[config.mk]
export PLATFORM = ihp-sg13g2
export DESIGN_NAME = mc_ctrl
export DESIGN_NICKNAME = d
export VERILOG_FILES = /design/src/rtl/mc_ctrl.sv
export SDC_FILE = /design/constraint.sdc
export NUM_CORES = 1
export LEC_CHECK = 0
export ABC_CLOCK_PERIOD_IN_PS = 3600
export BUFFER_PORTS_ARGS = -buffer_cell sg13g2_buf_2
export CAP_MARGIN = 20
export CORE_UTILIZATION = 50
export DETAILED_ROUTE_END_ITERATION = 10
export GPL_TIMING_DRIVEN = 0
export PLACE_DENSITY = 0.82
export SLEW_MARGIN = 30
export SYNTH_ARGS = -nofsm -noshare
export SYNTH_HDL_FRONTEND = slang
export SYNTH_SLANG_ARGS = --single-unit
[constraint.sdc]
create_clock -name clk -period 3.6 [get_ports clk]
set_clock_uncertainty 0.2 [all_clocks]
set_input_delay 0.36 -clock clk [delete_from_list [all_inputs] [get_ports clk]]
set_output_delay 0.36 -clock clk [all_outputs]
set_load 0.02 [all_outputs]
[src/rtl/mc_ctrl.sv]
// Multi-cycle MIPS control unit: decodes the IR in DECODE and sequences
// fetch/decode/execute/memory/writeback plus a counted multiply/divide wait.
module mc_ctrl #(
    parameter int MULT_CYCLES = 5,
    parameter int DIV_CYCLES  = 10,
    parameter int MEM_WAIT    = 0
) (
    input  logic        clk,
    input  logic        reset,
    input  logic [31:0] instr,
    input  logic        eq,
    output logic        pc_we,
    output logic        ir_we,
    output logic        reg_we,
    output logic        mem_we,
    output logic        hilo_we,
    output logic        md_busy,
    output logic        md_op,
    output logic        hilo_rd,
    output logic [1:0]  pcsel,
    output logic [1:0]  regdst,
    output logic [1:0]  memtoreg,
    output logic        alusrc,
    output logic [1:0]  extop,
    output logic [1:0]  aluop,
    output logic [2:0]  state
);

    localparam int MD_MAX  = (MULT_CYCLES > DIV_CYCLES) ? MULT_CYCLES : DIV_CYCLES;
    localparam int CNT_MAX = (MD_MAX > MEM_WAIT + 1) ? MD_MAX : MEM_WAIT + 1;
    localparam int CW      = $clog2(CNT_MAX + 1);

    typedef enum logic [2:0] {
        S_FETCH  = 3'd0,
        S_DECODE = 3'd1,
        S_EXEC   = 3'd2,
        S_MEM    = 3'd3,
        S_WB     = 3'd4,
        S_MDWAIT = 3'd5
    } state_t;

    typedef enum logic [3:0] {
        C_NOP  = 4'd0,  C_ADD  = 4'd1,  C_SUB  = 4'd2,  C_JR   = 4'd3,
        C_MULT = 4'd4,  C_DIV  = 4'd5,  C_MFHI = 4'd6,  C_MFLO = 4'd7,
        C_ORI  = 4'd8,  C_LUI  = 4'd9,  C_LW   = 4'd10, C_SW   = 4'd11,
        C_BEQ  = 4'd12, C_JAL  = 4'd13
    } cls_t;

    function automatic cls_t decode_instr(input logic [5:0] op, input logic [5:0] func);
        cls_t c;
        case (op)
            6'b000000: begin
                case (func)
                    6'b100000: c = C_ADD;
                    6'b100010: c = C_SUB;
                    6'b001000: c = C_JR;
                    6'b011000: c = C_MULT;
                    6'b011010: c = C_DIV;
                    6'b010000: c = C_MFHI;
                    6'b010010: c = C_MFLO;
                    default:   c = C_NOP;
                endcase
            end
            6'b001101: c = C_ORI;
            6'b001111: c = C_LUI;
            6'b100011: c = C_LW;
            6'b101011: c = C_SW;
            6'b000100: c = C_BEQ;
            6'b000011: c = C_JAL;
            default:   c = C_NOP;
        endcase
        return c;
    endfunction

    state_t        cur;
    cls_t          cls;
    cls_t          dec;
    logic [CW-1:0] cnt;
    logic          cnt_zero;
    logic          unused_bits;

    assign dec         = decode_instr(instr[31:26], instr[5:0]);
    assign cnt_zero    = (cnt == {CW{1'b0}});
    assign state       = cur;
    assign unused_bits = ^instr[25:6];

    // State sequencing, class latch and the shared MEM/MDWAIT wait counter
    always_ff @(posedge clk or posedge reset) begin
        if (reset) begin
            cur <= S_FETCH;
            cls <= C_NOP;
            cnt <= {CW{1'b0}};
        end else begin
            case (cur)
                S_FETCH: cur <= S_DECODE;
                S_DECODE: begin
                    cls <= dec;
                    case (dec)
                        C_JAL:       cur <= S_WB;
                        C_JR, C_NOP: cur <= S_FETCH;
                        default:     cur <= S_EXEC;
                    endcase
                end
                S_EXEC: begin
                    case (cls)
                        C_BEQ: cur <= S_FETCH;
                        C_LW, C_SW: begin
                            cnt <= CW'(MEM_WAIT);
                            cur <= S_MEM;
                        end
                        C_MULT: begin
                            cnt <= CW'(MULT_CYCLES - 1);
                            cur <= S_MDWAIT;
                        end
                        C_DIV: begin
                            cnt <= CW'(DIV_CYCLES - 1);
                            cur <= S_MDWAIT;
                        end
                        default: cur <= S_WB;
                    endcase
                end
                S_MEM: begin
                    if (cnt_zero) begin
                        cur <= (cls == C_SW) ? S_FETCH : S_WB;
                    end else begin
                        cnt <= cnt - CW'(1);
                    end
                end
                S_WB: cur <= S_FETCH;
                S_MDWAIT: begin
                    if (cnt_zero) begin
                        cur <= S_FETCH;
                    end else begin
                        cnt <= cnt - CW'(1);
                    end
                end
                default: cur <= S_FETCH;
            endcase
        end
    end

    // Write enables and PC select; jr redirects from DECODE before its class is latched
    always_comb begin
        pc_we   = 1'b0;
        ir_we   = 1'b0;
        reg_we  = 1'b0;
        mem_we  = 1'b0;
        hilo_we = 1'b0;
        md_busy = 1'b0;
        pcsel   = 2'd0;
        if (reset) begin
            pc_we = 1'b0;
        end else begin
            case (cur)
                S_FETCH: begin
                    ir_we = 1'b1;
                    pc_we = 1'b1;
                end
                S_DECODE: begin
                    if (dec == C_JR) begin
                        pc_we = 1'b1;
                        pcsel = 2'd3;
                    end else begin
                        pc_we = 1'b0;
                    end
                end
                S_EXEC: begin
                    if (cls == C_BEQ) begin
                        pc_we = eq;
                        pcsel = 2'd1;
                    end else begin
                        pc_we = 1'b0;
                    end
                end
                S_MEM: begin
                    if (cnt_zero && (cls == C_SW)) begin
                        mem_we = 1'b1;
                    end else begin
                        mem_we = 1'b0;
                    end
                end
                S_WB: begin
                    reg_we = 1'b1;
                    if (cls == C_JAL) begin
                        pc_we = 1'b1;
                        pcsel = 2'd2;
                    end else begin
                        pc_we = 1'b0;
                    end
                end
                S_MDWAIT: begin
                    md_busy = 1'b1;
                    if (cnt_zero) begin
                        hilo_we = 1'b1;
                    end else begin
                        hilo_we = 1'b0;
                    end
                end
                default: pc_we = 1'b0;
            endcase
        end
    end

    // Datapath selects depend only on the latched class
    always_comb begin
        regdst   = 2'd0;
        memtoreg = 2'd0;
        alusrc   = 1'b0;
        extop    = 2'd0;
        aluop    = 2'd0;
        hilo_rd  = 1'b0;
        md_op    = 1'b0;
        case (cls)
            C_ADD: regdst = 2'd1;
            C_SUB: begin
                regdst = 2'd1;
                aluop  = 2'd1;
            end
            C_MFHI: begin
                regdst   = 2'd1;
                memtoreg = 2'd3;
            end
            C_MFLO: begin
                regdst   = 2'd1;
                memtoreg = 2'd3;
                hilo_rd  = 1'b1;
            end
            C_ORI: begin
                alusrc = 1'b1;
                aluop  = 2'd2;
            end
            C_LUI: begin
                alusrc = 1'b1;
                extop  = 2'd2;
            end
            C_LW: begin
                alusrc   = 1'b1;
                extop    = 2'd1;
                memtoreg = 2'd1;
            end
            C_SW: begin
                alusrc = 1'b1;
                extop  = 2'd1;
            end
            C_BEQ: begin
                extop = 2'd1;
                aluop = 2'd3;
            end
            C_JAL: begin
                regdst   = 2'd2;
                memtoreg = 2'd2;
            end
            C_DIV: md_op = 1'b1;
            default: md_op = 1'b0;
        endcase
    end

endmodule

Word-level counts from Yosys, hierarchy flattened
Cells that the tools add are included.
{ "op_classes": {"n_eq_ne": 36, "add_sub_neg": 1, "reduce_logical": 16, "muxes": 40} }
{ "ops": {"columns": ["operator", "n"], "rows": [
  ["== test 4 bit, second input constant", 7],
  ["one-hot mux 4 bit (7 select lines)", 1],
  ["== test 6 x 5 -> 1 bit, second input constant", 4],
  ["== test 6 bit, second input constant", 4],
  ["one-hot mux 3 bit (7 select lines)", 1],
  ["two-way mux 1 bit", 20],
  ["== test 6 x 4 -> 1 bit, second input constant", 3],
  ["one-hot mux 2 bit (3 select lines)", 3],
  ["== test 4 x 3 -> 1 bit, second input constant", 4],
  ["one-hot mux 3 bit (5 select lines)", 1],
  ["one-hot mux 4 bit (3 select lines)", 1],
  ["OR reduction 2 bit", 5],
  ["two-way mux 3 bit", 3],
  ["one-hot mux 3 bit (3 select lines)", 1],
  ["== test 4 x 2 -> 1 bit, second input constant", 2],
  ["zero test 4 bit", 2],
  ["one-hot mux 2 bit (2 select lines)", 2],
  ["one-hot mux 4 bit (2 select lines)", 1],
  ["OR reduction 4 bit", 2],
  ["== test 3 x 2 -> 1 bit, second input constant", 2],
  ["== test 3 bit, second input constant", 2],
  ["== test 6 x 2 -> 1 bit, second input constant", 1],
  ["== test 6 x 3 -> 1 bit, second input constant", 1],
  ["zero test 6 bit", 1],
  ["15 further kinds", 19]
]} }
{ "totals": {"input_bits": 35, "out_inout_bits": 22, "ff_bits": 11, "word_cells": 96} }

Depth between registers and ports, before layout
Gate-level depths: netlist of the first run.
{ "depth": {"word_depth": 7, "depth_mapped": 6, "ltp_nobuf": 5} }

Least setup slack after synthesis of the first run
No wires, ideal clock.
{ "synth_path": {"path_kind": "input port to output port", "from": "in instr[28]", "to": "out pcsel[1]", "t_required_ns": 3.040, "arrival_time_ns": 1.066, "path_slack_ns": 1.974, "n_path_buf": 0, "cell_stages": 5, "path_cell_list": "nor3_1 > and3_2 > and2_1 > a22oi_1 > nor3_1"} }
{ "synth_between": {"elab_chain_cells": 6, "word_cells_on_any_way": 12, "cone_classes": "7 x eq/ne; 4 x mux; 1 x reduce/logical"} }
{ "synth_lines": {"columns": ["item", "line", "rtl"], "rows": [
  ["from (decl)", "10", "input logic [31:0] instr,"],
  ["== test 6 x 2 -> 1 bit, or another cell as far along", "51", "case (op)"],
  ["one-hot mux 4 bit (7 select lines) *", "51", null],
  ["== test 4 x 2 -> 1 bit *", "160", "if (dec == C_JR) begin"],
  ["two-way mux 2 bit *", "160", null],
  ["one-hot mux 2 bit (3 select lines) *", "154", "case (cur)"],
  ["two-way mux 2 bit *", "151", "if (reset) begin"],
  ["to (decl)", "20", "output logic [1:0] pcsel,"]
]} }
Mark *: on every way between the ends. The rest lies on a longest branch, timed or not.

Final worst setup path of the first run
{ "layout_path": {"from": "reg cls[2]", "to": "out pc_we"} }
{ "layout_between": {"elab_chain_cells": 4, "word_cells_on_any_way": 6, "cone_classes": "2 x eq/ne; 4 x mux"} }
{ "layout_lines": {"columns": ["item", "line", "rtl"], "rows": [
  ["from (decl)", "76", "cls_t cls;"],
  ["from (signal assigned)", "91", "cls <= C_NOP;"],
  ["from (signal assigned)", "97", "cls <= dec;"],
  ["== test 4 bit, on equally long branches", "184, 168", null],
  ["two-way mux 1 bit, on equally long branches", "184, 168", null],
  ["one-hot mux 1 bit (4 select lines) *", "154", null],
  ["two-way mux 1 bit *", "151", null],
  ["to (decl)", "12", "output logic pc_we,"]
]} }
Marked as above.

==> results of run 1 <==
per-layer routing:
layer   share of wire [%]  vias up
Metal1                  -      686
Metal4                6.5        6
Metal5               0.14        -
Metal2                 47      603
Metal3                 46       67
critical path: stages (launching register included):
cell and delay, ps:
dfrbpq_1 210, buf_8 70, buf_1 160, nand3b_1 200
nor2_1 150, and3_1 150, o21ai_1 60, a221oi_1 110
buf_2 140
cells in the mapped netlist (all sizes together):
library cell / count
mux2: 2
and3: 3
nor2b: 9
a21oi: 11
nor2: 19
nand2: 18
a21o: 5
buf: 5
and2: 8
dfrbpq: 11
xor2: 2
nor3: 11
nand3: 4
inv: 11
nand2b: 4
a221oi: 6
or4: 1
nand3b: 4
xnor2: 2
o21ai: 14
or3: 1
nor4: 6
a22oi: 6
final timing paths:
path | from | endpoint | slack [ps] | cells past startpoint
max in group asynchronous | reset | cls[0]$_DFFE_PP0P_ | 2700 | 3
min in group asynchronous | reset | state[0]$_DFFE_PP0P_ | 410 | 3
min reg2reg | cnt[3]$_DFFE_PP0P_ | cnt[3]$_DFFE_PP0P_ | 150 | 2
min | cnt[3]$_DFFE_PP0P_ | cnt[3]$_DFFE_PP0P_ | 150 | 2
max reg2reg | cls[2]$_DFFE_PP0P_ | cnt[0]$_DFFE_PP0P_ | 1950 | 7
max | cls[2]$_DFFE_PP0P_ | pc_we | 1610 | 8
kinds of logic after synthesis:
family / synth area share [%]
multiplexers: 1.79
flip-flops: 26.5
AND/OR/NAND/NOR: 40.7
AO/OA/AOI/OAI: 21.8
buffers and inverters: 6.35
XOR/XNOR: 2.86
stage by stage:
| step | total power, uW | area (sq um) | hold WS, ps |
|---|---|---|---|
| 2_1_floorplan | 486 | 2030 | 97.1 |
| 3_3_place_gp | 570 | 2360 | 121 |
| 3_5_place_dp | 598 | 2410 | 120 |
| 4_1_cts | 643 | 2450 | 140 |
| 5_1_grt | 691 | 2450 | 175 |
| 6_report | 647 | 2450 | 148 |
sequential cells by signal, indices dropped and copies added (netlist names):
signal and count:
cnt 4, cls 4, state 3
where the power goes:
part | switching (uW) | internal (uW) | total (uW)
combinational | 205 | 137 | 341
sequential | 35.2 | 226 | 261
clock | 27.1 | 17.5 | 44.7
final cells by class:
class | count | area (sq um) | area share [%]
multi-input combinational | 136 | 1360 | 55.7
sequential | 11 | 539 | 22.0
timing repair buffer | 44 | 385 | 15.7
buffer | 5 | 68.9 | 2.82
inverter | 11 | 59.9 | 2.45
clock buffer | 3 | 27.2 | 1.11
clock inverter | 1 | 5.44 | 0.222
==> flow_summary.toml, run 1 <==
[synth]
ys_seq_area_share_pct = 26.5
synth_fp_nets = 198
synth_top_area_share_pct = 26.5
synth_area_leader_cell = "dfrbpq_1"
ys.warnings.count = 1
ys_seq_elements = 11
postSynthAreaPerCell_sq_um = 12.5
syn-instance-count = 163
syn_area_sq_mm = 0.00203
ys_top_cells_by_area = "dfrbpq_1 27%, o21ai_1 6.3%, nand2_1 6.1%"
synth_cell_types = 33

[floorplanning]
core-area_sq_mm = 0.00383
initial_core_util_pct = 53.0
fp.dieH_microns = 98.7
dieArea_sq_mm = 0.00975
fp-row-count = 16
io_pins = 57
num_tap_cells = 0
dieWidth_microns = 98.7

[detailed_routing]
vias_per_cell = 6.45
wl_per_cell_microns = 24.0
drt_iter0_drc = 170
ant_nets = 0
routed-wl-metal4_microns = 331
first_pass_iters = 4
dr_total_vias = 1362
drc = 0
dr_wl_metal3_microns = 2330
wl_microns = 5070
metal2Wirelength_microns = 2400

[clocking]
cts_resized = 0
cts_sinks = 11
cts_root_buffer = "buf_2"
postCtsSetupBuffers = 0
clk_pin_slew_ps = 70
h-tree-depth = 1
cts_buffer_depth = 2
cts_tree = "built"
cts_buffers = 3
ctsHoldBuffers = 0
clock_latency_ps = 170

[worst_setup_path]
crit_path_start_kind = "flip-flop"
cp.required_ps = 3040
cp-end-kind = "output port"
crit_type = "flip-flop to output port"
cp_max_fo = 8
arrival_ps = 1430

[placement]
dp_hpwl_microns = 4130
placed_cells = 207
place_congestion = 0.548
dp_slack_ps = 1810
port_buffers = 36

[job]
maxCapViolCount = 0

[final_layout]
insertedDiodeCount = 0
utilization_pct = 63.9
finalNonFillerCells = 211
final_common_cell = "buf_2"
fillers = 222
final_cell_mix = "40 x buf_2, 17 x nand2_1, 17 x nor2_1, 14 x o21ai_1, 12 x inv_1"
drive_gt1_share_pct = 24.6
area_delta_synth_final_pct = 20.6
layout.nets = 247

[worst_hold_path]
hp-class = "flip-flop to flip-flop"

[grt]
grt_pass1_wl_microns = 8220
grt.busiest_layer = "Metal2"
grt_util_metal3_pct = 11.9
grt_antenna_before_repair = 0
overflow = 0
gr-usage-all-layers_pct = 7.53
grt_max_degree = 9
use_metal4_pct = 0.975
first_global_vias = 1444
use_metal2_pct = 18.2

[sta]
worst_pin_slew_ps = 315
maxSlewHeadroom_pct = 87.4
fin_crit_sh_pct = 55.1
report.final.slew_viol_count = 0
final_hold_viol_count = 0
period_needed_ps = 1990
setup_slack_ps = 1610
max_freq_mhz = 504
setup-tns-final_ps = 0
final-setup-viol-count = 0
drv_fanout = 0
rsz0062_at_grt = "no"

[power_and_ir_drop]
leakagePower_uw = 0.0964
ir_drop_v = 0.00273
power_density_mw_per_mm2 = 264

[outcome]
outcome = "completed"
Note: power is estimated with default switching activity, not from simulation.
==> run 2, diff against run 1 <==
- ABC_AREA: default -> 1
- ABC_CLOCK_PERIOD_IN_PS: 3600 -> 1700
- CORE_UTILIZATION: 50 -> 44
- PLACE_DENSITY: 0.82 -> 0.78
- clock period: 3.6 -> 1.7 ns (I/O delays scaled with it)
==> run 2 against run 1 <==
Via count decreased by 15%; area after synthesis decreased by 8.4%; sequential share of layout area increased by 2.3 points; critical path type unchanged; largest power group unchanged.
==> flow_summary.toml, run 2 <==
[placement]
place_area_sq_mm = 0.00219
place_congestion = 0.496
port_buffers = 35
dp_hpwl_microns = 3490

[power_and_ir_drop]
ir_drop_v = 0.00322
power.share.clock_pct = 6.4
seqPwrFrac_pct = 44.6
leakagePower_uw = 0.112
p_comb_share_pct = 48.9
p_int_uw = 811
sw_frac_of_total_pct = 40.8
power_density_mw_per_mm2 = 615
power.switching_uw = 559

[worst_setup_path]
r2r_end = "cnt[0]$_DFFE_PP0P_"
timing.critical_path.buf_inv = 3
arrival_ps = 1160
path_cells = "inv_1 -> nor2_2 -> inv_1 -> nor3_2 -> nand4_1 -> nand2_1 -> nor2_1 -> nor2_1 -> buf_2"
crit_type = "flip-flop to output port"
cp-end-kind = "output port"
worst_path_max_delay_cell = "dfrbpq_2"
cp.required_ps = 1330
rr_worst_depth = 7
r2r_start = "state[1]$_DFFE_PP0P_"
cp_max_fo = 8
cpPeakStageDelay_ps = 250
cp_top_family = "simple AND/OR/NAND/NOR gates"
crit_path_start_kind = "flip-flop"
reg2reg_setup_slack_ps = 380

[sta]
report.final.slew_viol_count = 0
drv_fanout = 0
worst_pin_slew_ps = 222
rsz0062_at_grt = "no"
max_freq_mhz = 653
fin_crit_sh_pct = 90.1
setup-tns-final_ps = 0
period_needed_ps = 1530
maxSlewHeadroom_pct = 91.1
final_hold_viol_count = 0
final-setup-viol-count = 0

[synth]
ys_seq_area_share_pct = 29.0
syn_area_sq_mm = 0.00186
ys_top_cells_by_area = "dfrbpq_1 29%, nand2_1 13%, nor2_1 10%"
syn-instance-count = 167
synth_fp_nets = 202
synth_area_leader_cell = "dfrbpq_1"
synth_cell_types = 25
ys_seq_elements = 11
ys_top_cells_by_count = "33 x nand2_1, 26 x nor2_1, 22 x inv_1"
postSynthAreaPerCell_sq_um = 11.1
synth_top_area_share_pct = 29.0
ys.warnings.count = 1
yosysMostFrequentCell = "nand2_1"
synthFlopType = "dfrbpq_1"

[final_layout]
fillers = 246
layout.nets = 244
final_cell_mix = "38 x buf_2, 33 x nand2_1, 26 x nor2_1, 23 x inv_1, 14 x nand3_1"
seq_area_sq_um = 543
multi_input_area_sq_mm = 0.00115
insertedDiodeCount = 0
postLayoutCellArea_sq_mm = 0.00223
drive_gt1_share_pct = 28.4
final_common_cell = "buf_2"
area_delta_synth_final_pct = 19.8

[grt]
gr-usage-all-layers_pct = 5.88
grt_pass1_wl_microns = 6620
first_global_vias = 1141
grt_max_degree = 9
grt_antenna_before_repair = 0
overflow = 0

[detailed_routing]
drt_iter0_drc = 102
wl_microns = 4000
wl_per_cell_microns = 19.2
ant_nets = 0
drc = 0
vias_per_cell = 5.55
dr_total_vias = 1155
first_pass_iters = 4

[clocking]
cts_tree = "built"
cts_sinks = 11
clk_pin_slew_ps = 60
cts_buffer_depth = 2
cts_buffers = 3
cts_root_buffer = "buf_2"
clock_latency_ps = 160
h-tree-depth = 1

[floorplanning]
dieArea_sq_mm = 0.0100
core-area_sq_mm = 0.00389
fp.dieH_microns = 100
initial_core_util_pct = 47.8
fp-row-count = 16
io_pins = 57
num_tap_cells = 0
dieWidth_microns = 100

[worst_hold_path]
hp-class = "primary input to async pin"

[outcome]
outcome = "completed"

[job]
maxCapViolCount = 0
-- run 2: cell types whose count changed in the layout (fill, tap and decap cells not counted), sizes merged, moves of 4 or more --
cell and delta:
inv +16, buf -11, a21o -4, nand2 +17
a221oi -6, nor2 +12, nor2b -5, nand3b -4
nand3 +10, a21oi -5, nor4 -4, a22oi -4
and2 -7
-- run 2: worst max path at each step --
stage / start / to / slack, ps / cells after the start
final: cls[0]$_DFFE_PP0P_ / pc_we / 170 / 9
after global routing: cls[0]$_DFFE_PP0P_ / pc_we / 10 / 9
after CTS: cls[0]$_DFFE_PP0P_ / pc_we / 80 / 9
after detailed placement: cls[0]$_DFFE_PP0P_ / pc_we / 280 / 9
after global placement: cls[0]$_DFFE_PP0P_ / pc_we / 300 / 9
after floorplan: cls[0]$_DFFE_PP0P_ / pc_we / 360 / 8
-- run 2: cell type report --
type                            instances  area share (%)
Multi-Input combinational cell        128            51.5
Buffer                                  1           0.326
Sequential cell                        11            24.3
Clock buffer                            3            1.22
Timing Repair Buffer                   37            14.9
Clock inverter                          1           0.244
Inverter                               27            7.49
-- run 2: power by group through the flow --
stage,clock network (uW),logic (uW),registers (uW)
after global routing,96.4,759,624
after global placement,0,659,607
after floorplan,0,460,611
final,87.9,670,611
after detailed placement,0,675,613
after CTS,89.7,678,607
-- run 2: worst reg2reg max path: stages, from the launching register on --
cell      delay, ps
dfrbpq_1        260
inv_4            60
nor3_2          170
inv_4            70
nor2_1          130
nor2_2           80
nand2_2          80
mux2_1          170
-- run 2: kinds of logic (layout without fill, tap and decap cells) --
family | count (synthesis) | after routing | share of synthesized area [%]
simple gates | 104 | 104 | 48.8
mux | 1 | 1 | 0.976
flops | 11 | 11 | 29.0
compound gates | 22 | 22 | 11.1
buf+inv | 28 | 69 | 9.37
xor+xnor | 1 | 1 | 0.781
-- run 2: repair_timing --
item	4_1_cts	5_1_grt
setup buffers	0	0
gates resized for setup	0	2
endpoints found under the setup margin	0	2
hold buffers	0	0
-- run 2: per-stage QoR --
step / hold slack (ps) / std cells / util [%] / power [uW] / worst slack [ps]
CTS: 90.3 / 208 / 57.2 / 1370 / 83.0
global placement: 101 / 202 / 56.0 / 1270 / 295
global route: 96.8 / 208 / 57.3 / 1480 / 13.8
floorplan: 89.0 / 167 / - / 1070 / 360
detailed placement: 107 / 204 / 56.3 / 1290 / 275
finish: 82.6 / 208 / 57.3 / 1370 / 169
-- run 2: per-layer routing --
layer / track usage, % / up-vias / wire (microns)
Metal1: - / 627 / -
Metal2: 16.3 / 485 / 2250
Metal3: 7.83 / 43 / 1510
Metal4: 0.548 / 0 / 243
Metal5: 0 / - / 0
==> run 3, diff against run 2 <==
- PLACE_DENSITY: 0.78 -> 0.77
- SLEW_MARGIN: 30 -> 20
==> run 3 against run 2 <==
Via count increased by 3.6%; highest routed layer unchanged; first-iteration DRC count rose by 0.98%; maximum frequency shrank 1.8%; utilization up 1.3 points; sequential power decreased by 1%; flip-flop and latch count unchanged; largest cell class unchanged; critical path depth stayed put.
==> flow_summary.toml, run 3 (synthesis results as in run 2) <==
[outcome]
outcome = "completed"

[sta]
worst_pin_slew_ps = 220
final_hold_viol_count = 0
setup-tns-final_ps = 0
final-setup-viol-count = 0
fin_crit_sh_pct = 91.8
max_freq_mhz = 641
hold_slack_ps = 85.0
period_needed_ps = 1560
maxSlewHeadroom_pct = 91.2
drv_fanout = 0
report.final.slew_viol_count = 0

[power_and_ir_drop]
sw_frac_of_total_pct = 41.0
ir_drop_v = 0.00566
power_density_mw_per_mm2 = 617
p_int_uw = 830
power.share.clock_pct = 6.3
leakagePower_uw = 0.109
power.switching_uw = 577
seqPwrFrac_pct = 42.8
p_comb_share_pct = 50.9

[final_layout]
finalNonFillerCells = 215
multi_input_area_sq_mm = 0.00115
fillers = 248
seq_area_sq_um = 543
final_cell_mix = "38 x buf_2, 33 x nand2_1, 26 x nor2_1, 23 x inv_1, 14 x nand3_1"
layout.nets = 251
postLayoutCellArea_sq_mm = 0.00228
utilization_pct = 58.6
drive_gt1_share_pct = 27.4
final_common_cell = "buf_2"
area_delta_synth_final_pct = 22.5
insertedDiodeCount = 0

[placement]
placed_cells = 204
place_area_sq_mm = 0.00219
place_congestion = 0.489
dp_hpwl_microns = 3690
port_buffers = 35

[worst_setup_path]
arrival_ps = 1190
cp-end-kind = "output port"
cp_max_fo = 6
crit_path_start_kind = "flip-flop"
crit_type = "flip-flop to output port"
cp.required_ps = 1330

[grt]
first_global_vias = 1200
gr-usage-all-layers_pct = 6.23
grt_max_degree = 9
grt_pass1_wl_microns = 7020
overflow = 0
grt_antenna_before_repair = 0

[floorplanning]
io_pins = 57
num_tap_cells = 0
dieWidth_microns = 100
dieArea_sq_mm = 0.0100
initial_core_util_pct = 47.8
fp.dieH_microns = 100
fp-row-count = 16
core-area_sq_mm = 0.00389

[detailed_routing]
wl_per_cell_microns = 20.0
first_pass_iters = 4
wl_microns = 4310
vias_per_cell = 5.57
dr_wl_metal3_microns = 1620
routed-wl-metal4_microns = 173
metal2Wirelength_microns = 2510
drt_iter0_drc = 103
ant_nets = 0
dr_total_vias = 1197
drc = 0

[clocking]
h-tree-depth = 1
cts_buffers = 3
clk_pin_slew_ps = 60
cts_root_buffer = "buf_2"
cts_sinks = 11
cts_tree = "built"
cts_buffer_depth = 2
clock_latency_ps = 160

[worst_hold_path]
hp-class = "primary input to async pin"

[job]
maxCapViolCount = 0
-- run 3: cell count changes in the layout (fill, tap and decap cells not counted), sizes merged --
cell / delta
buf: +7
-- run 3: through the flow --
| step | setup slack, ps | power [uW] |
|---|---|---|
| global route | -10.1 | 1510 |
| CTS | 20.5 | 1380 |
| finish | 140 | 1410 |
| global placement | 301 | 1270 |
| floorplan | 360 | 1070 |
| detailed placement | 223 | 1290 |
-- run 3: power by group through the flow --
stage / Sequential (uW) / Clock [uW] / Combinational (uW)
after floorplan: 611 / 0 / 460
after global placement: 609 / 0 / 661
after detailed placement: 613 / 0 / 680
after CTS: 607 / 90.9 / 684
after global routing: 613 / 100 / 800
final: 602 / 88.4 / 716
-- run 3: area by class of cell --
type | count | area share, %
clock buffers | 3 | 1.19
inverters | 27 | 7.32
multi-input cells | 128 | 50.3
flip-flops and latches | 11 | 23.8
clock inverters | 1 | 0.239
plain buffers | 1 | 0.318
repair buffers | 44 | 16.8
-- run 3: final timing paths --
check	startpoint	endpoint	slack, ps	cells past startpoint
max in group asynchronous	reset	cnt[0]$_DFFE_PP0P_	920	3
min in group clk	instr[30]	cls[2]$_DFFE_PP0P_	100	4
hold / removal	reset	state[1]$_DFFE_PP0P_	90	2
hold reg to reg	cnt[3]$_DFFE_PP0P_	cnt[3]$_DFFE_PP0P_	140	2
setup / recovery	cls[0]$_DFFE_PP0P_	pc_we	140	9
setup reg to reg	state[1]$_DFFE_PP0P_	cnt[0]$_DFFE_PP0P_	380	7
-- run 3: timing repair --
item                                    in CTS  in global routing
endpoints found under the setup margin       0                  2
setup buffers                                0                  7
hold buffers                                 0                  0
gates resized for setup                      0                  2
-- run 3: routing by layer --
metal / track usage (%) / part of all wire [%]
Metal5: 0 / 0
Metal4: 0.0996 / 4.0
Metal3: 8.55 / 38
Metal2: 17.4 / 58
-- run 3: worst max-delay path: stages (launching register included) --
cell,delay [ps]
dfrbpq_2,220
inv_1,50
nor2_2,70
inv_1,70
nor3_2,140
nand4_1,200
nand2_1,60
nor2_1,40
nor2_1,60
buf_2,110
